**config.mk**
```make
export PLATFORM = asap7
export DESIGN_NAME = return_addr_stack_flat
export DESIGN_NICKNAME = d
export VERILOG_FILES = /design/src/rtl/return_addr_stack_pkg.sv /design/src/rtl/return_addr_stack_if.sv /design/src/rtl/return_addr_stack_mem.sv /design/src/rtl/return_addr_stack.sv /design/src/flat_wrapper.sv
export SDC_FILE = /design/constraint.sdc
export NUM_CORES = 1
export LEC_CHECK = 0
export BUFFER_PORTS_ARGS = -buffer_cell BUFx2_ASAP7_75t_R
export CELL_PAD_IN_SITES_DETAIL_PLACEMENT = 1
export CELL_PAD_IN_SITES_GLOBAL_PLACEMENT = 1
export CORE_MARGIN = 1.2
export CORE_UTILIZATION = 53
export CORNER = BC
export CTS_CLUSTER_SIZE = 40
export DETAILED_ROUTE_END_ITERATION = 7
export GPL_TIMING_DRIVEN = 0
export PLACE_DENSITY = 0.85
export SETUP_SLACK_MARGIN = 50.0
export SYNTH_ARGS = -nofsm -noshare
export SYNTH_HDL_FRONTEND = slang
export SYNTH_HIERARCHICAL = 1
export SYNTH_MINIMUM_KEEP_SIZE = 0
export SYNTH_SLANG_ARGS = --single-unit
```
**constraint.sdc**
```tcl
# times in ps, capacitances in fF
create_clock -name clk -period 410 [get_ports clk]
set_clock_uncertainty 15 [all_clocks]
set_input_delay 61.5 -clock clk [delete_from_list [all_inputs] [get_ports clk]]
set_output_delay 61.5 -clock clk [all_outputs]
set_load 0.5 [all_outputs]
```
**src/rtl/return_addr_stack_pkg.sv**
```systemverilog
// Shared definitions for the return address stack: address width, parameter defaults, FSM encoding.
package mips_pkg;
    localparam int                ADDR_W       = 32;
    localparam int                RAS_DEPTH    = 8;
    localparam logic [ADDR_W-1:0] RAS_LINK_INC = 32'd4;

    typedef enum logic {
        IDLE = 1'b0,
        DONE = 1'b1
    } ras_state_e;
endpackage

```
**src/rtl/return_addr_stack_if.sv**
```systemverilog
// Push/pop request and status bundle of the return address stack.
// Macro RETURN_ADDR_STACK_STATS_EN adds the push_cnt/pop_cnt statistics outputs.
interface return_addr_stack_if;
    logic                        en;
    logic                        push;
    logic                        pop;
    logic [mips_pkg::ADDR_W-1:0] pc;
    logic [mips_pkg::ADDR_W-1:0] ret_addr;
    logic                        pop_done;
    logic                        empty;
    logic                        full;
    logic                        overflow;
    logic                        underflow;
`ifdef RETURN_ADDR_STACK_STATS_EN
    logic [15:0]                 push_cnt;
    logic [15:0]                 pop_cnt;

    modport master (output en, push, pop, pc,
                    input  ret_addr, pop_done, empty, full, overflow, underflow, push_cnt, pop_cnt);
    modport slave  (input  en, push, pop, pc,
                    output ret_addr, pop_done, empty, full, overflow, underflow, push_cnt, pop_cnt);
`else
    modport master (output en, push, pop, pc,
                    input  ret_addr, pop_done, empty, full, overflow, underflow);
    modport slave  (input  en, push, pop, pc,
                    output ret_addr, pop_done, empty, full, overflow, underflow);
`endif
endinterface

```
**src/rtl/return_addr_stack_mem.sv**
```systemverilog
// Stack storage: one synchronous write port, one combinational read port, no reset.
module ras_mem
    import mips_pkg::*;
#(
    parameter int DEPTH = RAS_DEPTH,
    parameter int PTR_W = $clog2(DEPTH)
) (
    input  logic              clk,
    input  logic              we,
    input  logic [PTR_W-1:0]  waddr,
    input  logic [ADDR_W-1:0] wdata,
    input  logic [PTR_W-1:0]  raddr,
    output logic [ADDR_W-1:0] rdata
);
    logic [ADDR_W-1:0] mem [DEPTH];

    always_ff @(posedge clk) begin
        if (we) mem[waddr] <= wdata;
    end

    assign rdata = mem[raddr];
endmodule

```
**src/rtl/return_addr_stack.sv**
```systemverilog
// Circular return address stack: push link on jal/jalr, pop on jr $ra, one-cycle pop latency.
// Macro RETURN_ADDR_STACK_STATS_EN adds 16-bit push/pop counters.
module return_addr_stack
    import mips_pkg::*;
#(
    parameter int                DEPTH    = RAS_DEPTH,
    parameter logic [ADDR_W-1:0] LINK_INC = RAS_LINK_INC
) (
    input  logic                 clk,
    input  logic                 rst_n,
    return_addr_stack_if.slave   bus
);
    localparam int PTR_W = $clog2(DEPTH);
    localparam int CNT_W = PTR_W + 1;

    logic [PTR_W-1:0]  top;
    logic [CNT_W-1:0]  count;
    logic [ADDR_W-1:0] link, rd_data, ret_q;
    logic [PTR_W-1:0]  waddr;
    logic              do_push, do_pop, is_empty, is_full, we;
    logic              pop_done_q, overflow_q, underflow_q;
    ras_state_e        state;

    assign do_push  = bus.en & bus.push;
    assign do_pop   = bus.en & bus.pop;
    assign is_empty = (count == '0);
    assign is_full  = (count == CNT_W'(DEPTH));
    assign link     = bus.pc + LINK_INC;

    // A simultaneous push/pop replaces the top entry in place; on an empty
    // stack the link is forwarded straight to ret_addr and nothing is stored.
    assign we    = do_push & ~(do_pop & is_empty);
    assign waddr = do_pop ? top : top + PTR_W'(1);

    ras_mem #(.DEPTH(DEPTH), .PTR_W(PTR_W)) u_mem (
        .clk   (clk),
        .we    (we),
        .waddr (waddr),
        .wdata (link),
        .raddr (top),
        .rdata (rd_data)
    );

    always_ff @(posedge clk or negedge rst_n) begin
        if (!rst_n) begin
            state      <= IDLE;
            pop_done_q <= 1'b0;
        end else if (!bus.en) begin
            state      <= IDLE;
            pop_done_q <= 1'b0;
        end else begin
            case (state)
                IDLE: begin
                    state      <= do_pop ? DONE : IDLE;
                    pop_done_q <= do_pop;
                end
                DONE: begin
                    state      <= do_pop ? DONE : IDLE;
                    pop_done_q <= do_pop;
                end
                default: begin
                    state      <= IDLE;
                    pop_done_q <= 1'b0;
                end
            endcase
        end
    end

    always_ff @(posedge clk or negedge rst_n) begin
        if (!rst_n) begin
            top         <= '0;
            count       <= '0;
            ret_q       <= '0;
            overflow_q  <= 1'b0;
            underflow_q <= 1'b0;
        end else begin
            underflow_q <= do_pop & ~do_push & is_empty;
            case ({do_push, do_pop})
                2'b10: begin
                    top <= top + PTR_W'(1);
                    if (is_full) overflow_q <= 1'b1;
                    else         count      <= count + CNT_W'(1);
                end
                2'b01: begin
                    if (is_empty) begin
                        ret_q <= '0;
                    end else begin
                        ret_q <= rd_data;
                        top   <= top - PTR_W'(1);
                        count <= count - CNT_W'(1);
                    end
                end
                2'b11:   ret_q <= is_empty ? link : rd_data;
                default: ;
            endcase
        end
    end

`ifdef RETURN_ADDR_STACK_STATS_EN
    logic [15:0] push_cnt_q, pop_cnt_q;

    always_ff @(posedge clk or negedge rst_n) begin
        if (!rst_n) begin
            push_cnt_q <= '0;
            pop_cnt_q  <= '0;
        end else begin
            if (do_push) push_cnt_q <= push_cnt_q + 16'd1;
            if (do_pop)  pop_cnt_q  <= pop_cnt_q + 16'd1;
        end
    end

    assign bus.push_cnt = push_cnt_q;
    assign bus.pop_cnt  = pop_cnt_q;
`endif

    assign bus.ret_addr  = ret_q;
    assign bus.pop_done  = pop_done_q;
    assign bus.empty     = is_empty;
    assign bus.full      = is_full;
    assign bus.overflow  = overflow_q;
    assign bus.underflow = underflow_q;
endmodule

```
**src/flat_wrapper.sv**
```systemverilog
// flat-port wrapper written by rule: the top's interface ports become plain ports
module return_addr_stack_flat import mips_pkg::*;
#(
    parameter int                DEPTH    = RAS_DEPTH,
    parameter logic [ADDR_W-1:0] LINK_INC = RAS_LINK_INC
)
  (clk, rst_n, bus_en, bus_push, bus_pop, bus_pc, bus_ret_addr, bus_pop_done, bus_empty, bus_full, bus_overflow, bus_underflow);
  return_addr_stack_if bus_i ();
  input  logic clk;
  input  logic rst_n;
  input wire logic [$bits(bus_i.en)-1:0] bus_en;
  input wire logic [$bits(bus_i.push)-1:0] bus_push;
  input wire logic [$bits(bus_i.pop)-1:0] bus_pop;
  input wire logic [$bits(bus_i.pc)-1:0] bus_pc;
  output wire logic [$bits(bus_i.ret_addr)-1:0] bus_ret_addr;
  output wire logic [$bits(bus_i.pop_done)-1:0] bus_pop_done;
  output wire logic [$bits(bus_i.empty)-1:0] bus_empty;
  output wire logic [$bits(bus_i.full)-1:0] bus_full;
  output wire logic [$bits(bus_i.overflow)-1:0] bus_overflow;
  output wire logic [$bits(bus_i.underflow)-1:0] bus_underflow;
  assign bus_i.en = bus_en;
  assign bus_i.push = bus_push;
  assign bus_i.pop = bus_pop;
  assign bus_i.pc = bus_pc;
  assign bus_ret_addr = bus_i.ret_addr;
  assign bus_pop_done = bus_i.pop_done;
  assign bus_empty = bus_i.empty;
  assign bus_full = bus_i.full;
  assign bus_overflow = bus_i.overflow;
  assign bus_underflow = bus_i.underflow;
  return_addr_stack #(.DEPTH(DEPTH), .LINK_INC(LINK_INC)) u_core (.clk(clk), .rst_n(rst_n), .bus(bus_i));
endmodule
```
**asap7_excerpts/config.mk**
```make
# Some lines of asap7/config.mk
# The design's config.mk overrides what is set with ?=.
export DONT_USE_CELLS          = *x1p*_ASAP7* *xp*_ASAP7*
export DONT_USE_CELLS          += SDF* ICG*
export PLACE_DENSITY ?= 0.60
export MIN_ROUTING_LAYER       ?= M2
export MIN_CLK_ROUTING_LAYER   ?= M4
export MAX_ROUTING_LAYER       ?= M7
```
**asap7_excerpts/tech.lef**
```lef
# Some lines of asap7/lef/asap7_tech_1x_201209.lef
LAYER M1
  TYPE ROUTING ;
  DIRECTION VERTICAL ;
  PITCH 0.036 ;
  WIDTH 0.018 ;
END M1
LAYER M2
  TYPE ROUTING ;
  DIRECTION HORIZONTAL ;
  WIDTH 0.018 ;
  PITCH 0.045 0.036 ;
END M2
LAYER M3
  TYPE ROUTING ;
  DIRECTION VERTICAL ;
  PITCH 0.036 ;
  WIDTH 0.018 ;
END M3
LAYER M4
  TYPE ROUTING ;
  DIRECTION HORIZONTAL ;
  PITCH 0.048 ;
  WIDTH 0.024 ;
END M4
LAYER M5
  TYPE ROUTING ;
  DIRECTION VERTICAL ;
  PITCH 0.048 ;
  WIDTH 0.024 ;
END M5
LAYER M6
  TYPE ROUTING ;
  DIRECTION HORIZONTAL ;
  PITCH 0.064 ;
  WIDTH 0.032 ;
END M6
LAYER M7
  TYPE ROUTING ;
  DIRECTION VERTICAL ;
  PITCH 0.064 ;
  WIDTH 0.032 ;
  TYPE ROUTING ;
  DIRECTION VERTICAL ;
END M7
# Some lines of asap7/lef/asap7sc7p5t_28_R_1x_220121a.lef
SITE asap7sc7p5t
  CLASS CORE ;
  SIZE 0.054 BY 0.270 ;
END asap7sc7p5t
```
**asap7_excerpts/setRC.tcl**
```tcl
# Some lines of asap7/setRC.tcl
# kohm/um and fF/um, for estimates until the routed wires are extracted.
set_layer_rc -layer M2 -resistance 4.62311E-02 -capacitance 1.84542E-01
set_layer_rc -layer M3 -resistance 3.63251E-02 -capacitance 1.53955E-01
set_layer_rc -layer M4 -resistance 2.03083E-02 -capacitance 1.89434E-01
set_layer_rc -layer M5 -resistance 1.93005E-02 -capacitance 1.71593E-01
set_layer_rc -layer M6 -resistance 1.18619E-02 -capacitance 1.76146E-01
set_layer_rc -layer M7 -resistance 1.25311E-02 -capacitance 1.47030E-01
set_wire_rc -signal -resistance 3.23151E-02 -capacitance 1.73323E-01
set_wire_rc -clock -resistance 5.13971E-02 -capacitance 1.44549E-01
```
**asap7_excerpts/cells.lib**
```liberty
/* Parts of the Liberty data used for synthesis and timing (excerpt, values as in the source). It
   holds, for a selection of cell families, the type with the most total area after synthesis (run
   1). It also covers part of the worst setup path after synthesis (run 1). Delay tables are given
   for some arcs of that path, cut to the rows and columns near its slews and loads. All files have
   the units and conditions of the first. Other cells, attributes and tables are omitted. */
/* asap7/lib/NLDM/asap7sc7p5t_AO_RVT_FF_nldm_211120.lib.gz */
library (asap7sc7p5t_AO_RVT_FF_nldm_211120) {
  delay_model : table_lookup;
  capacitive_load_unit (1,ff);
  leakage_power_unit : "1pW";
  time_unit : "1ps";
  voltage_unit : "1V";
  nom_temperature : 0;
  nom_voltage : 0.77;
  operating_conditions (PVT_0P77V_0C) {
    process : 1;
    temperature : 0;
    voltage : 0.77;
  }
  cell (AO21x1_ASAP7_75t_R) {
    area : 0.08748;
    leakage_power () {
      value : 82.0151;
    }
    pin (Y) {
      direction : output;
      function : "(A1 * A2) + (B)";
    }
    pin (A1) {
      direction : input;
      capacitance : 0.620008;
      rise_capacitance : 0.620008;
      fall_capacitance : 0.611597;
    }
    pin (A2) {
      direction : input;
      capacitance : 0.634173;
      rise_capacitance : 0.634173;
      fall_capacitance : 0.634001;
    }
    pin (B) {
      direction : input;
      capacitance : 0.634463;
      rise_capacitance : 0.626818;
      fall_capacitance : 0.634463;
    }
  }
}
/* asap7/lib/NLDM/asap7sc7p5t_INVBUF_RVT_FF_nldm_220122.lib.gz */
library (asap7sc7p5t_INVBUF_RVT_FF_nldm_211120) {
  lu_table_template (delay_template_7x7_x1) {
    variable_1 : input_net_transition;
    variable_2 : total_output_net_capacitance;
  }
  cell (INVx1_ASAP7_75t_R) {
    area : 0.04374;
    pin (Y) {
      direction : output;
      function : "!A";
      timing () {
        related_pin : "A";
        timing_sense : negative_unate;
        timing_type : combinational;
        cell_fall (delay_template_7x7_x1) {
          index_1 ("10, 20, 40");
          index_2 ("0.72, 1.44");
          values ( \
            "5.91043, 7.93671", \
            "7.4414, 10.1602", \
            "9.35102, 13.0167" \
          );
        }
      }
    }
    pin (A) {
      direction : input;
      capacitance : 0.683716;
      rise_capacitance : 0.683678;
      fall_capacitance : 0.683716;
    }
  }
}
/* asap7/lib/NLDM/asap7sc7p5t_SIMPLE_RVT_FF_nldm_211120.lib.gz */
library (asap7sc7p5t_SIMPLE_RVT_FF_nldm_250407) {
  lu_table_template (delay_template_7x7) {
    variable_1 : input_net_transition;
    variable_2 : total_output_net_capacitance;
  }
  cell (AND3x1_ASAP7_75t_R) {
    area : 0.08748;
    pin (Y) {
      direction : output;
      function : "(A * B * C)";
      timing () {
        related_pin : "A";
        timing_sense : positive_unate;
        timing_type : combinational;
        cell_fall (delay_template_7x7) {
          index_1 ("5, 10, 20");
          index_2 ("2.88, 5.76, 11.52");
          values ( \
            "15.6693, 22.3972, 35.7342", \
            "17.2888, 24.019, 37.3569", \
            "19.8274, 26.5819, 39.934" \
          );
        }
      }
    }
    pin (A) {
      direction : input;
      capacitance : 0.653322;
      rise_capacitance : 0.652422;
      fall_capacitance : 0.653322;
    }
    pin (B) {
      direction : input;
      capacitance : 0.612447;
      rise_capacitance : 0.612447;
      fall_capacitance : 0.601276;
    }
    pin (C) {
      direction : input;
      capacitance : 0.645417;
      rise_capacitance : 0.645417;
      fall_capacitance : 0.633478;
    }
  }
  cell (NAND2x1_ASAP7_75t_R) {
    area : 0.08748;
    pin (Y) {
      direction : output;
      function : "(!A) + (!B)";
      timing () {
        related_pin : "B";
        timing_sense : negative_unate;
        timing_type : combinational;
        cell_rise (delay_template_7x7) {
          index_1 ("20, 40");
          index_2 ("0.72, 1.44");
          values ( \
            "10.0462, 12.84", \
            "13.3297, 16.99" \
          );
        }
      }
    }
    pin (A) {
      direction : input;
      capacitance : 1.07898;
      rise_capacitance : 1.07898;
      fall_capacitance : 1.04531;
    }
    pin (B) {
      direction : input;
      capacitance : 1.08055;
      rise_capacitance : 1.07894;
      fall_capacitance : 1.08055;
    }
  }
  cell (NOR2x1_ASAP7_75t_R) {
    area : 0.08748;
    cell_leakage_power : 45.8729;
    leakage_power () {
      value : 45.8729;
    }
    pin (Y) {
      direction : output;
      function : "(!A * !B)";
    }
    pin (A) {
      direction : input;
      capacitance : 1.08944;
      rise_capacitance : 1.05275;
      fall_capacitance : 1.08944;
    }
    pin (B) {
      direction : input;
      capacitance : 1.10419;
      rise_capacitance : 1.10419;
      fall_capacitance : 1.10223;
    }
  }
  cell (OR4x1_ASAP7_75t_R) {
    area : 0.10206;
    pin (Y) {
      direction : output;
      function : "(A) + (B) + (C) + (D)";
      timing () {
        related_pin : "C";
        timing_sense : positive_unate;
        timing_type : combinational;
        cell_fall (delay_template_7x7) {
          index_1 ("5, 10, 20");
          index_2 ("0.72, 1.44, 2.88");
          values ( \
            "25.011, 27.8934, 32.5978", \
            "25.9044, 28.7735, 33.4832", \
            "27.6714, 30.5369, 35.2469" \
          );
        }
      }
    }
    pin (A) {
      direction : input;
      capacitance : 0.65693;
      rise_capacitance : 0.65693;
      fall_capacitance : 0.65538;
    }
    pin (B) {
      direction : input;
      capacitance : 0.613645;
      rise_capacitance : 0.602144;
      fall_capacitance : 0.613645;
    }
    pin (C) {
      direction : input;
      capacitance : 0.612334;
      rise_capacitance : 0.599666;
      fall_capacitance : 0.612334;
    }
    pin (D) {
      direction : input;
      capacitance : 0.630443;
      rise_capacitance : 0.61667;
      fall_capacitance : 0.630443;
    }
  }
}
/* asap7/lib/NLDM/asap7sc7p5t_SEQ_RVT_FF_nldm_220123.lib */
library (asap7sc7p5t_SEQ_RVT_FF_nldm_220123) {
  lu_table_template (delay_template_7x7) {
    variable_1 : input_net_transition;
    variable_2 : total_output_net_capacitance;
  }
  cell (DFFASRHQNx1_ASAP7_75t_R) {
    area : 0.37908;
    pin (QN) {
      direction : output;
      function : "IQN";
      timing () {
        related_pin : "CLK";
        timing_sense : non_unate;
        timing_type : rising_edge;
        cell_fall (delay_template_7x7) {
          index_1 ("5, 10");
          index_2 ("0.72, 1.44");
          values ( \
            "36.5224, 40.4407", \
            "38.0546, 41.9779" \
          );
        }
      }
    }
    pin (CLK) {
      direction : input;
      capacitance : 0.503152;
      rise_capacitance : 0.503152;
      fall_capacitance : 0.502958;
    }
    pin (D) {
      direction : input;
      capacitance : 0.623429;
      rise_capacitance : 0.623429;
      fall_capacitance : 0.620511;
    }
    pin (RESETN) {
      direction : input;
      capacitance : 0.802909;
      rise_capacitance : 0.802909;
      fall_capacitance : 0.800303;
    }
    pin (SETN) {
      direction : input;
      capacitance : 1.16446;
      rise_capacitance : 1.16211;
      fall_capacitance : 1.16446;
    }
    ff (IQN,IQNN) {
      clear : "!SETN";
      clocked_on : "CLK";
      next_state : "!D";
      preset : "!RESETN";
    }
  }
  cell (DFFHQNx1_ASAP7_75t_R) {
    area : 0.2916;
    leakage_power () {
      value : 150.698;
    }
    pin (QN) {
      direction : output;
      function : "IQN";
    }
    pin (CLK) {
      direction : input;
      capacitance : 0.52201;
      rise_capacitance : 0.517449;
      fall_capacitance : 0.52201;
    }
    pin (D) {
      direction : input;
      capacitance : 0.62135;
      rise_capacitance : 0.62135;
      fall_capacitance : 0.619256;
    }
    ff (IQN,IQNN) {
      clocked_on : "CLK";
      next_state : "!D";
    }
  }
}
```
; ---- Word-level counts from Yosys, hierarchy flattened
; Memory sizes are Yosys's and may differ from the RTL's.
; Index checks and enable logic that the tools add are counted.
[op_classes]
reduce_logical = 6
add_sub_neg = 5
mux = 12
bitwise_logic = 8
eq_ne = 6
[ops]
columns = cell, n
row1 = $mux W32, 2
row2 = $pmux W32 S2, 1
row3 = $add A32 B3 Y32 const B, 1
row4 = $mux W4, 2
row5 = $pmux W4 S2, 1
row6 = $and A1 B1 Y1, 6
row7 = $mux W3, 2
row8 = $pmux W3 S2, 1
row9 = $add A4 B1 Y4 const B, 1
row10 = $eq A2 B2 Y1 const B, 2
row11 = $eq A4 B4 Y1 const B, 1
row12 = $logic_not A4 Y1, 1
row13 = $ne A2 B2 Y1 const B, 2
row14 = $reduce_and A2 Y1, 2
row15 = $reduce_bool A2 Y1, 2
row16 = $sub A4 B1 Y4 const B, 1
row17 = $add A3 B1 Y3 const B, 1
row18 = $mux W1, 3
row19 = $reduce_and A3 Y1, 1
row20 = $sub A3 B1 Y3 const B, 1
row21 = $eq A2 B1 Y1 const B, 1
row22 = $not A1 Y1, 2
[word_totals]
mem_bits_rw = 256
out_inout_bits = 37
in_bits = 37
reg_bits = 42
n_memories = 1
elab_cells = 44
[memory_table]
columns = memory, words, word_bits, rd, rd_clocked_by_memory_dff, wr, line
row1 = u_core.u_mem.mem, 8, 32, 1, 0, 1, return_addr_stack_mem.sv:15  ; logic [ADDR_W-1:0] mem [DEPTH];

; ---- Logic depth before layout (Yosys ltp)
; Gate-level depths: netlist (run 1).
[depth]
depth_word = 6
depth_mapped = 11
ltp_nobuf = 8

; ---- Modules after synthesis
; The synthesis (run 1) kept the hierarchy.
[modules_own_cells]
columns = mod, seq_area_each_um2, area_per_inst_um2, cells_each, instances
row1 = ras_mem, 74.650, 166.197, 1299, 1
row2 = return_addr_stack, 15.921, 42.967, 311, 1

; ---- Worst setup path after synthesis (run 1)
; Ideal clock, no wire load.
[synth_timing]
path_kind = register to register
startpoint = reg u_core.count[0]
endpoint = mem u_core.u_mem.mem[6][14]
t_arrival_ps = 253.3
path_buffers = 4
required_ps = 379.9
path_stages_with_launch = 12
synth_period_minus_slack_ps = 283.4
setup_time_ps = 15.1
path_slack_ps = 126.6
cell_sequence = DFFASRHQNx1 -> BUFx3 -> AND3x1 -> NAND2x2 -> BUFx2 -> OA211x2 -> INVx1 -> OR4x1 -> BUFx3 -> BUFx3 -> NAND2x1 -> OA21x2
[synth_between]
elab_chain_cells = 6
[synth_lines]
columns = element, line
row1 = from (decl), return_addr_stack.sv:17  ; logic [CNT_W-1:0] count;
row2 = from (signal assigned), return_addr_stack.sv:82  ; else count <= count + CNT_W'(1);
row3 = from (signal assigned), return_addr_stack.sv:90  ; count <= count - CNT_W'(1);
row4 = $logic_not A4 Y1, return_addr_stack.sv:26  ; assign is_empty = (count == '0);
row5 = $and A1 B1 Y1, return_addr_stack.sv:32  ; assign we = do_push & ~(do_pop & is_empty);
row6 = $not A1 Y1, return_addr_stack.sv:32
row7 = $and A1 B1 Y1, return_addr_stack.sv:32
row8 = named net u_core.we, return_addr_stack.sv:20  ; logic do_push, do_pop, is_empty, is_full, we;
row9 = $mux W1, return_addr_stack_mem.sv:18  ; if (we) mem[waddr] <= wdata;
row10 = $mux W1 (implied by the code), return_addr_stack_mem.sv:18
row11 = to (decl), return_addr_stack_mem.sv:15
; The timed path passes the listed nets, and every way through them passes these cells.

; ---- Final worst setup path (run 1)
[layout_timing]
startpoint = reg u_core.count[0]
endpoint = mem u_core.u_mem.mem[6][13]
; The elaborated chain is that of the path after synthesis.

; ---- Use of the excerpt's cells after synthesis (run 1)
[synth_cells_by_type]
columns = lib_cell, n, area_um2
row1 = DFFHQNx1, 256, 74.650
row2 = AO21x1, 239, 20.908
row3 = NOR2x1, 230, 20.120
row4 = DFFASRHQNx1, 42, 15.921
row5 = NAND2x1, 175, 15.309
row6 = INVx1, 182, 7.961
row7 = OR4x1, 33, 3.368
row8 = AND3x1, 34, 2.974
row9 = types not in the excerpt (27), 419, 47.954
row10 = total, 1610, 209.165

; ---- Slew, load and delay along the worst setup path after synthesis (run 1)
; Ideal clock, no wire load.
[synth_launch]
path_kind = register to register
launch_clk_at_ps = 0.0
[synth_path_arcs]
columns = lib_cell, arc, edge_in_out, input_transition_ps, load_cap_fF, cell_delay_ps, t_out_ps
row1 = DFFASRHQNx1, CLK->QN, rise->fall, 0.0, 0.69, 34.8, 34.8
row2 = BUFx3, A->Y, fall->fall, 14.2, 5.24, 18.9, 53.8
row3 = AND3x1, A->Y, fall->fall, 12.1, 3.94, 20.3, 74.0
row4 = NAND2x2, B->Y, fall->rise, 21.5, 7.44, 20.2, 94.2
row5 = BUFx2, A->Y, rise->rise, 31.6, 6.31, 26.4, 120.6
row6 = OA211x2, A2->Y, rise->rise, 22.1, 5.05, 29.8, 150.4
row7 = INVx1, A->Y, rise->fall, 20.9, 0.61, 7.1, 157.6
row8 = OR4x1, C->Y, fall->fall, 8.3, 0.69, 25.5, 183.0
row9 = BUFx3, A->Y, fall->fall, 9.8, 8.13, 20.0, 203.1
row10 = BUFx3, A->Y, fall->fall, 16.6, 10.81, 24.3, 227.4
row11 = NAND2x1, B->Y, fall->rise, 20.9, 0.64, 9.9, 237.3
row12 = OA21x2, B->Y, rise->rise, 12.0, 0.62, 16.1, 253.3
[synth_path_end]
t_arrival_ps = 253.3
required_ps = 379.9
path_slack_ps = 126.6

==> results.json, run 1 <==
{
  "htree_levels": 2,
  "synthSimpleGateAreaFrac_pct": 22.6,
  "gp_routability_congestion": 0.595,
  "multiInputGateArea_um2": 99.4,
  "power_density_nw_per_um2": 27300,
  "critPathMaxFanout": 10,
  "initial_core_util_pct": 53.5,
  "rows": 73,
  "period_needed_ps": 329,
  "syn_area_um2": 209,
  "place_hpwl_um": 3780,
  "syn2layout_area_growth_pct": 9.40,
  "grt_pass1_vias": 14100,
  "synthAdderAreaFrac_pct": 0,
  "ff2ff_setup_slack_ps": 81,
  "synth.area.top_cells": "DFFHQNx1, AO21x1, NOR2x1",
  "core_area_um2": 391,
  "synth.top_cell.area_share_pct": 35.7,
  "hold-path-cell-count": 2,
  "synth_xor_xnor_area_share_pct": 2.84,
  "dieWidth_um": 22.3,
  "synthDistinctLibCells": 35,
  "wire_per_inst_um": 2.84,
  "die_h_um": 22.3,
  "cts_tree": "built",
  "clk_pin_slew_worst_paths_ps": 12,
  "max_stage_delay_ps": 39,
  "grt_use_total_pct": 12.9,
  "slowest_stage": "DFFASRHQNx1",
  "ant_nets": 0,
  "total_leakage_power_uw": 0.139,
  "vdd_drop_max_v": 0.00682,
  "synth_seq_cells": 298,
  "netlist_instances": 1610,
  "syn_area_per_cell_um2": 0.130,
  "timing.final.max_slew_violations": 0,
  "outcome": "complete, no violations",
  "post-cts-setup-buffer-count": 0,
  "drt_iter0_drc": 310,
  "clock_latency_ps": 71,
  "worstPathRequired_ps": 456,
  "hold_path_class": "input port to register",
  "synth_top_area_cell": "DFFHQNx1",
  "drc": 0,
  "slew_headroom_pct": 47.7,
  "r2r-end": "u_core/u_mem/mem[6][13]",
  "max_cap_viol_count": 0,
  "path_cells": "BUFx3 > AND3x1 > NAND2x2 > BUFx2 > OA211x2 > INVx1 > OR4x1 > BUFx3 > BUFx3 > NAND2x1 > OA21x2",
  "grt_max_degree": 43,
  "reg2reg_depth": 11,
  "p_sw_uw": 2090,
  "stdcell_count": 1932,
  "cts_sinks": 298,
  "overflow": 0,
  "r2r_start": "u_core/count[0]",
  "finalSetupViolations": 0,
  "hp-start": "bus_pc[0]",
  "start_kind": "register",
  "synth_compound_area_share_pct": 22.0,
  "min_to": "u_core/u_mem/mem[6][0]",
  "cell_internal_pwr_uw": 4160,
  "drt_wl_total_um": 5490,
  "portBuffers": 73,
  "nNetsFinal": 1801,
  "viasPerCell": 7.85,
  "cts_buffers": 36,
  "fillers": 2810,
  "finalPower_uw": 6260,
  "pin_count": 74,
  "crit_path_end_kind": "register",
  "fin_util_pct": 58.6,
  "rsz0062_at_grt": "false",
  "hold_viol_final": 0,
  "firstDrtPassIters": 4,
  "crit_type": "register to register",
  "yosysWarningCount": 34,
  "synth_comb_area_leader": "simple AND/OR/NAND/NOR gates",
  "pwr-share-clk_pct": 13.8,
  "crit_path_frequent_cell": "BUFx3",
  "max_freq_mhz": 3040,
  "yosysSeqAreaShare_pct": 43.3,
  "dieArea_um2": 496,
  "worst_pin_slew_ps": 168,
  "sequentialPowerShare_pct": 41.4,
  "final_area_um2": 229,
  "dp_cells": 1870,
  "cts_root_buffer": "BUFx4",
  "regArea_um2": 90.6,
  "dpl-instance-area_um2": 221,
  "diodes": 0,
  "setup_tns_ps": 0,
  "cts_buffer_depth": 3,
  "grt_pass1_wl_um": 8050,
  "pwr-share-comb_pct": 44.9,
  "arrival_ps": 375,
  "drive_gt1_share_pct": 28.1,
  "min_period_over_period_pct": 80.2,
  "swShare_pct": 33.5,
  "vias": 15200
}
-- worst max-delay path: cells and delay by family, from the launching register on --
family | cells | cell delay, ps
DFF | 1 | 38
and+or+nand+nor | 4 | 88
AOI/OAI and AO/OA | 2 | 51
buffers and inverters | 5 | 112
-- placed cells by master, fill, tap and decap left out, types with 3 or more instances in the layout --
master and n:
DFFHQNx1 256, AO21x1 239, NOR2x1 230, INVx1 182
NAND2x1 175, BUFx2 153, OA211x2 131, OA21x2 50
DFFASRHQNx1 42, TIEHIx1 42, AND3x1 34, OR4x1 33
BUFx8 32, BUFx3 31, AO221x1 22, AND2x2 20
AND4x1 19, XOR2x2 19, XNOR2x2 18, BUFx12f 10
BUFx4 7, BUFx4f 7, BUFx6f 6, OA22x2 5
AND4x2 4, AND5x1 3, AOI21x1 3, OR2x2 3
-- cell families (layout without fill, tap and decap cells) --
logic type / count (synthesis) / after routing
DFF: 298 / 298
other: 1 / 42
xor gates and xnor gates: 37 / 37
and+or+nand+nor: 526 / 526
AOI/OAI and AO/OA: 453 / 453
buffers and inverters: 295 / 430
-- worst max-delay path by stage --
stage          slack [ps]                      end  cells after the start             from
4_1_cts                88  u_core/u_mem/mem[6][13]                     11  u_core/count[0]
2_1_floorplan         127  u_core/u_mem/mem[6][14]                     11  u_core/count[0]
5_1_grt                76  u_core/u_mem/mem[6][13]                     11  u_core/count[0]
6_report               81  u_core/u_mem/mem[6][13]                     11  u_core/count[0]
3_3_place_gp           68  u_core/u_mem/mem[4][14]                     10           bus_en
3_5_place_dp           64  u_core/u_mem/mem[4][30]                     11           bus_en
-- routing by layer --
metal  track usage [%]  vias up  routed length (um)
M1                   -     5621                   -
M6                   0        0                   0
M3                27.2      930                2730
M4                3.02      131                 583
M2                30.2     8476                2070
M7                   0        -                   0
M5                2.18        0                 111
-- power groups by stage --
stage	registers [uW]	logic, uW	clock network (uW)
after floorplan	2580	2390	0
after global placement	2610	2730	0
after detailed placement	2620	2770	0
after CTS	2590	2790	867
after global routing	2620	2920	903
final	2590	2810	862
-- stage by stage --
| step | setup WS, ps | hold slack [ps] |
|---|---|---|
| 3_5_place_dp | 64.2 | 29.9 |
| 2_1_floorplan | 127 | 29.1 |
| 5_1_grt | 76.0 | 0.149 |
| 3_3_place_gp | 68.4 | 30.0 |
| 4_1_cts | 87.6 | 0.230 |
| 6_report | 81.2 | 4.45 |
-- state kept, by name, summed over array words and instances, names as in the netlist --
name and flops:
u_core/bus.underflow 1, u_core/u_mem/mem 256, u_core/count 4, u_core/top 3, u_core/bus.pop_done 1, u_core/bus.ret_addr 32, u_core/bus.overflow 1
-- what timing repair did --
action / 4_1_cts / 5_1_grt
hold buffers: 1 / 1
hold endpoints to repair: 1 / 6
resized for setup: 0 / 0
-- area by class of cell --
type                    instances  area share [%]
multi-input cells            1016            43.4
flip-flops and latches        298            39.6
well taps                     146            1.86
inverters                     183            3.52
tie cells                      42           0.803
clock buffers                  60            3.56
plain buffers                 112            4.86
repair buffers                 75            2.39
-- synthesized netlist by cell type --
master and count:
AO21x1 239, OA221x2 1, BUFx12f 10, OA21x2 50, XOR2x2 19, OR3x1 1, NOR2x1 230, TIEHIx1 1
OR4x1 33, DFFASRHQNx1 42, NAND2x2 1, AND4x2 4, AND5x2 1, AND5x1 3, AO22x1 1, NOR3x1 1
AND3x1 34, OR5x1 1, BUFx3 30, AO221x2 1, BUFx6f 6, OR2x2 3, AO221x1 22, BUFx4f 4
AND2x2 20, BUFx2 62, XNOR2x2 18, AOI21x1 3, INVx1 182, OA22x2 5, DFFHQNx1 256, OA211x2 131
NAND2x1 175, INVx5 1, AND4x1 19
No activity file was read; power rests on OpenSTA's default activity.
==> run 2, diff against run 1 <==
--- a/config.mk
+++ b/config.mk
@@ -5,16 +5,17 @@
 export SDC_FILE = /design/constraint.sdc
 export NUM_CORES = 1
 export LEC_CHECK = 0
+export ABC_AREA = 1
 export BUFFER_PORTS_ARGS = -buffer_cell BUFx2_ASAP7_75t_R
 export CELL_PAD_IN_SITES_DETAIL_PLACEMENT = 1
 export CELL_PAD_IN_SITES_GLOBAL_PLACEMENT = 1
 export CORE_MARGIN = 1.2
-export CORE_UTILIZATION = 53
+export CORE_UTILIZATION = 45
 export CORNER = BC
 export CTS_CLUSTER_SIZE = 40
 export DETAILED_ROUTE_END_ITERATION = 7
 export GPL_TIMING_DRIVEN = 0
-export PLACE_DENSITY = 0.85
+export PLACE_DENSITY = 0.77
 export SETUP_SLACK_MARGIN = 50.0
 export SYNTH_ARGS = -nofsm -noshare
 export SYNTH_HDL_FRONTEND = slang
==> constraint.sdc (replaced) <==
# times in ps, capacitances in fF
create_clock -name clk -period 300 [get_ports clk]
set_clock_uncertainty 15 [all_clocks]
set_input_delay 45 -clock clk [delete_from_list [all_inputs] [get_ports clk]]
set_output_delay 45 -clock clk [all_outputs]
set_load 0.5 [all_outputs]
==> run 2 against run 1 <==
Power up 53%. Cell count is 27% higher. Combinational power increased by 83%. Critical path depth fell by 1. Fmax up 22%. Highest routed layer unchanged.
==> results.json, run 2 <==
{
  "outcome": "complete, no violations",
  "wl_m2_um": 2650,
  "wl_m4_um": 481,
  "syn_area_per_cell_um2": 0.123,
  "dieArea_um2": 665,
  "crit_path_frequent_cell": "BUFx6f",
  "place_hpwl_um": 4760,
  "synth_seq_cells": 298,
  "yosysSeqAreaShare_pct": 36.8,
  "layout_commonest_cell": "NAND2x1",
  "multiInputGateArea_um2": 139,
  "drive_gt1_share_pct": 33.9,
  "synthDistinctLibCells": 34,
  "core_area_um2": 542,
  "setup_tns_ps": 0,
  "drt_iter0_drc": 233,
  "vias": 17700,
  "worst_pin_slew_ps": 141,
  "dp_slack_ps": -22.3,
  "die_h_um": 25.8,
  "crit_type": "register to register",
  "hold_viol_final": 0,
  "total_leakage_power_uw": 0.199,
  "rsz0062_at_grt": "true",
  "firstDrtPassIters": 6,
  "htree_levels": 1,
  "netlist_instances": 2003,
  "path_cells": "AND3x4 > NAND2x2 > BUFx6f > OA211x2 > INVx2 > NOR2x2 > NAND2x2 > BUFx6f > BUFx6f > OAI21x1",
  "worstPathRequired_ps": 340,
  "synth_top_area_cell": "DFFHQNx1",
  "postLayoutSetupSlackWorst_ps": 29.5,
  "fillers": 3727,
  "clk_pin_slew_worst_paths_ps": 21,
  "diodes": 0,
  "hold_path_class": "input port to register",
  "pin_count": 74,
  "slew_headroom_pct": 55.9,
  "cts_buffer_depth": 3,
  "rows": 86,
  "power_density_nw_per_um2": 32800,
  "async_reset_ff_share_pct": 14.1,
  "synth.area.top_cells": "DFFHQNx1, NAND2x1, OAI21x1",
  "wire_per_inst_um": 2.79,
  "max_stage_delay_ps": 45,
  "period_needed_ps": 270,
  "drc": 0,
  "ant_nets": 0,
  "synth_common_cells": "NAND2x1, INVx1, DFFHQNx1",
  "timing.final.max_slew_violations": 0,
  "synth.top_cell.area_share_pct": 30.3,
  "cts_tree": "built",
  "crit_family": "simple AND/OR/NAND/NOR gates",
  "drt_wl_total_um": 6830,
  "yosysWarningCount": 34,
  "crit_path_end_kind": "register",
  "dieWidth_um": 25.8,
  "largest_register_ffs": 256,
  "arrival_ps": 311,
  "regArea_um2": 90.6,
  "grt_use_total_pct": 11.8,
  "cts_root_buffer": "BUFx8",
  "grt_use_m2_pct": 27.1,
  "synth_ff_type": "DFFHQNx1",
  "nNetsFinal": 2298,
  "grt_pass1_wl_um": 9790,
  "cts_buffers": 18,
  "finalSetupViolations": 0,
  "grt_use_m3_pct": 26.4,
  "cp_num_buf_inv": 4,
  "min_period_over_period_pct": 90.2,
  "grt_pass1_vias": 16800,
  "start_kind": "register",
  "cts_sinks": 298,
  "dr_wl_m3_um": 3570,
  "yosysMostFrequentCell": "NAND2x1",
  "regMostFlops": "u_core/u_mem/mem",
  "overflow": 0,
  "clock_latency_ps": 71,
  "max_cap_viol_count": 0,
  "max_freq_mhz": 3700,
  "syn2layout_area_growth_pct": 18.9,
  "busiest_layer": "M2",
  "syn_area_um2": 246,
  "slowest_stage": "DFFASRHQNx1",
  "portBuffers": 73,
  "use_m4_pct": 1.61,
  "grt_max_degree": 30,
  "critPathMaxFanout": 10,
  "vdd_drop_max_v": 0.00777,
  "initial_core_util_pct": 45.4,
  "final_cell_mix": "NAND2x1, INVx1, DFFHQNx1, OAI21x1, NOR2x1",
  "viasPerCell": 7.25,
  "gp_routability_congestion": 0.584
}
==> run 2: cell types whose count changed after synthesis, sizes merged, moves of 23 or more <==
cell,before,now
NAND2,176,379
AND4,23,0
AND3,34,4
OA211,131,1
INV,183,267
OAI21,0,207
OA21,50,97
AO221,23,0
AND2,20,91
AOI21,3,129
AO21,239,102
OR2,3,47
OR4,33,0
==> run 2: per-layer routing <==
metal | vias up | part of all wire [%]
M1 | 6690 | -
M2 | 10100 | 39
M3 | 777 | 52
M4 | 109 | 7.0
M5 | 0 | 1.9
M6 | 0 | 0
M7 | - | 0
==> run 2: cell type report <==
class,count,area share [%]
multi-input cells,1330,47.6
flip-flops and latches,298,31.0
repair buffers,193,6.46
plain buffers,111,5.79
inverters,267,4.05
clock buffers,28,2.55
well taps,172,1.71
tie cells,42,0.628
clock inverters,4,0.299
==> run 2: repair_timing <==
item                                    4_1_cts  5_1_grt
endpoints found under the setup margin      267      293
setup buffers                                34       15
hold endpoints to repair                     67        0
gates cloned                                 23       12
gates resized for setup                     108      130
pin swaps                                    19       41
hold buffers                                 40        0
==> run 2: final timing paths <==
path / startpoint / endpoint / slack, ps / cells past startpoint
max in group asynchronous: rst_n / u_core/bus.ret_addr[25] / 196 / 5
worst min register to register: u_core/bus.overflow / u_core/bus.overflow / 24 / 1
worst max register to register: u_core/count[0] / u_core/u_mem/mem[2][9] / 30 / 10
worst max-delay path: u_core/count[0] / u_core/u_mem/mem[2][9] / 30 / 10
min in group asynchronous: rst_n / u_core/bus.pop_done / 10 / 4
worst min-delay path: bus_pc[14] / u_core/bus.ret_addr[14] / 0.2 / 4
==> run 2: stage by stage <==
step	util, %	hold WS (ps)	instance area, um2	total power [uW]	instances
after global placement	48.5	22.7	263	7750	2289
after CTS	52.4	0.132	284	9310	2418
after detailed placement	48.5	22.3	263	7820	2289
after global routing	54.0	1.24	293	9870	2445
after floorplan	-	13.1	252	7140	2044
final	54.0	0.243	293	9600	2445
==> run 2: where the power goes <==
| part | internal (uW) | switching (uW) | total [uW] | leakage, uW |
|---|---|---|---|---|
| combinational | 2270 | 2870 | 5140 | 0.148 |
| clock | 709 | 585 | 1290 | 0.00777 |
| sequential | 2800 | 367 | 3170 | 0.0438 |
| total | 5780 | 3820 | 9600 | 0.199 |
==> run 2: logic make-up (layout without fill, tap and decap cells) <==
logic type	Yosys count	after routing	share of synthesized area (%)
DFF	298	298	36.8
xor gates and xnor gates	24	24	1.56
AOI/OAI and AO/OA	550	550	24.6
buffers and inverters	378	603	9.35
other	1	42	0.0178
and+or+nand+nor	752	756	27.6
==> run 2: worst register-to-register path, stage by stage, from the launching register on <==
cell and delay (ps):
DFFASRHQNx1 45, AND3x4 26, NAND2x2 13, BUFx6f 21
OA211x2 26, INVx2 10, NOR2x2 18, NAND2x2 18
BUFx6f 23, BUFx6f 18, OAI21x1 23
==> run 3, diff against run 2 <==
--- a/config.mk
+++ b/config.mk
@@ -15,7 +15,7 @@
 export CTS_CLUSTER_SIZE = 40
 export DETAILED_ROUTE_END_ITERATION = 7
 export GPL_TIMING_DRIVEN = 0
-export PLACE_DENSITY = 0.77
+export PLACE_DENSITY_LB_ADDON = 0.05
 export SETUP_SLACK_MARGIN = 50.0
 export SYNTH_ARGS = -nofsm -noshare
 export SYNTH_HDL_FRONTEND = slang
==> run 3 against run 2 <==
Via count fell by 1.5%. Clock power fell by 4%. Final area rose by 1.2%. First-iteration DRC count fell by 24%. Combinational power rose by 0.8%. Die area did not move. Critical endpoint is now u_core/u_mem/mem[1][26].
==> results.json, run 3 (synthesis gave the netlist of run 2 again) <==
{
  "layout_commonest_cell": "NAND2x1",
  "dieArea_um2": 665,
  "wire_per_inst_um": 2.71,
  "drt_wl_total_um": 6660,
  "cts_root_buffer": "BUFx8",
  "drc": 0,
  "drt_iter0_drc": 176,
  "dieWidth_um": 25.8,
  "fillers": 3750,
  "syn2layout_area_growth_pct": 20.2,
  "diodes": 0,
  "min_period_over_period_pct": 88.5,
  "start_kind": "register",
  "stdcell_count": 2453,
  "drive_gt1_share_pct": 35.0,
  "power_density_nw_per_um2": 32300,
  "dp_cells": 2289,
  "gp_routability_congestion": 0.590,
  "whs_ps": 1.39,
  "postLayoutSetupSlackWorst_ps": 34.4,
  "max_cap_viol_count": 0,
  "cts_tree": "built",
  "period_needed_ps": 266,
  "finalSetupViolations": 0,
  "grt_use_total_pct": 11.6,
  "nNetsFinal": 2306,
  "overflow": 0,
  "hold_path_class": "input port to asynchronous set/reset pin",
  "final_cell_mix": "NAND2x1, INVx1, DFFHQNx1, OAI21x1, NOR2x1",
  "portBuffers": 73,
  "critPathMaxFanout": 10,
  "outcome": "complete, no violations",
  "hold_viol_final": 0,
  "grt_max_degree": 39,
  "firstDrtPassIters": 4,
  "worstPathRequired_ps": 342,
  "clk_pin_slew_worst_paths_ps": 14,
  "place_hpwl_um": 4780,
  "timing.final.max_slew_violations": 0,
  "htree_levels": 1,
  "viasPerCell": 7.12,
  "cts_buffer_depth": 3,
  "worst_pin_slew_ps": 208,
  "ant_nets": 0,
  "vias": 17500,
  "die_h_um": 25.8,
  "rows": 86,
  "grt_pass1_wl_um": 9600,
  "arrival_ps": 308,
  "setup_tns_ps": 0,
  "regMostFlops": "u_core/u_mem/mem",
  "crit_path_start": "u_core/count[1]",
  "r2r_start": "u_core/count[1]",
  "total_leakage_power_uw": 0.205,
  "core_area_um2": 542,
  "crit_type": "register to register",
  "dp_slack_ps": -36.3,
  "cts_sinks": 298,
  "vdd_drop_max_v": 0.00908,
  "crit_path_end_kind": "register",
  "grt_pass1_vias": 16500,
  "rsz0062_at_grt": "true",
  "pin_count": 74,
  "largest_register_ffs": 256,
  "initial_core_util_pct": 45.4,
  "slew_headroom_pct": 35.2,
  "max_freq_mhz": 3760,
  "cts_buffers": 18,
  "clock_latency_ps": 68
}
## run 3: metrics by stage
stage | utilization (%) | total power (uW) | area [um2]
after floorplan | - | 7140 | 252
after global placement | 48.5 | 7750 | 263
after detailed placement | 48.5 | 7800 | 263
after CTS | 52.2 | 9220 | 283
after global routing | 54.6 | 9860 | 296
final | 54.6 | 9560 | 296
## run 3: per-layer routing
layer,global-route usage (%),vias to the layer above,routed length (um)
M7,0,-,0
M6,0,0,0
M5,1.91,0,154
M4,1.31,116,304
M3,25.1,578,3410
M2,27.7,10100,2790
M1,-,6704,-
## run 3: final cells by class
class | instances | area, um2 | area share [%]
Tie cell | 42 | 1.84 | 0.621
Clock buffer | 28 | 7.12 | 2.40
Tap cell | 172 | 5.02 | 1.69
Timing Repair Buffer | 203 | 21.0 | 7.10
Clock inverter | 4 | 0.365 | 0.123
Sequential cell | 298 | 90.6 | 30.6
Multi-Input combinational cell | 1328 | 140 | 47.3
Buffer | 111 | 18.1 | 6.12
Inverter | 267 | 11.9 | 4.02
## run 3: final timing paths
kind / end / slack (ps) / depth (start not counted)
max in group asynchronous: u_core/top[2] / 207 / 3
hold / removal: u_core/bus.ret_addr[25] / 1 / 3
hold reg to reg: u_core/bus.overflow / 23 / 1
setup reg to reg: u_core/u_mem/mem[1][26] / 34 / 11
min in group clk: u_core/bus.ret_addr[15] / 3 / 5
setup / recovery: u_core/u_mem/mem[1][26] / 34 / 11
## run 3: worst max-delay path, stage by stage, from the launching register on
cell         delay, ps
DFFASRHQNx1         49
AND3x4              24
NAND2x2              9
BUFx6f              14
OA211x2             23
AND2x4              20
BUFx6f              14
NAND2x2             14
BUFx3               21
BUFx6f              16
NAND2x1             10
OA21x2              16
## run 3: timing repair
item                                   in CTS  in global routing
resized for setup                          95                181
gates cloned                               17                 14
setup buffers                              44                 24
setup endpoints to repair                 271                274
pin swaps                                  18                 29
hold buffers                               33                  0
endpoints found under the hold margin      54                  0
## run 3: where the power goes
group	switching (uW)	total (uW)	internal [uW]
Clock	569	1240	666
Sequential	346	3150	2800
Combinational	2830	5180	2340
Total	3750	9560	5810
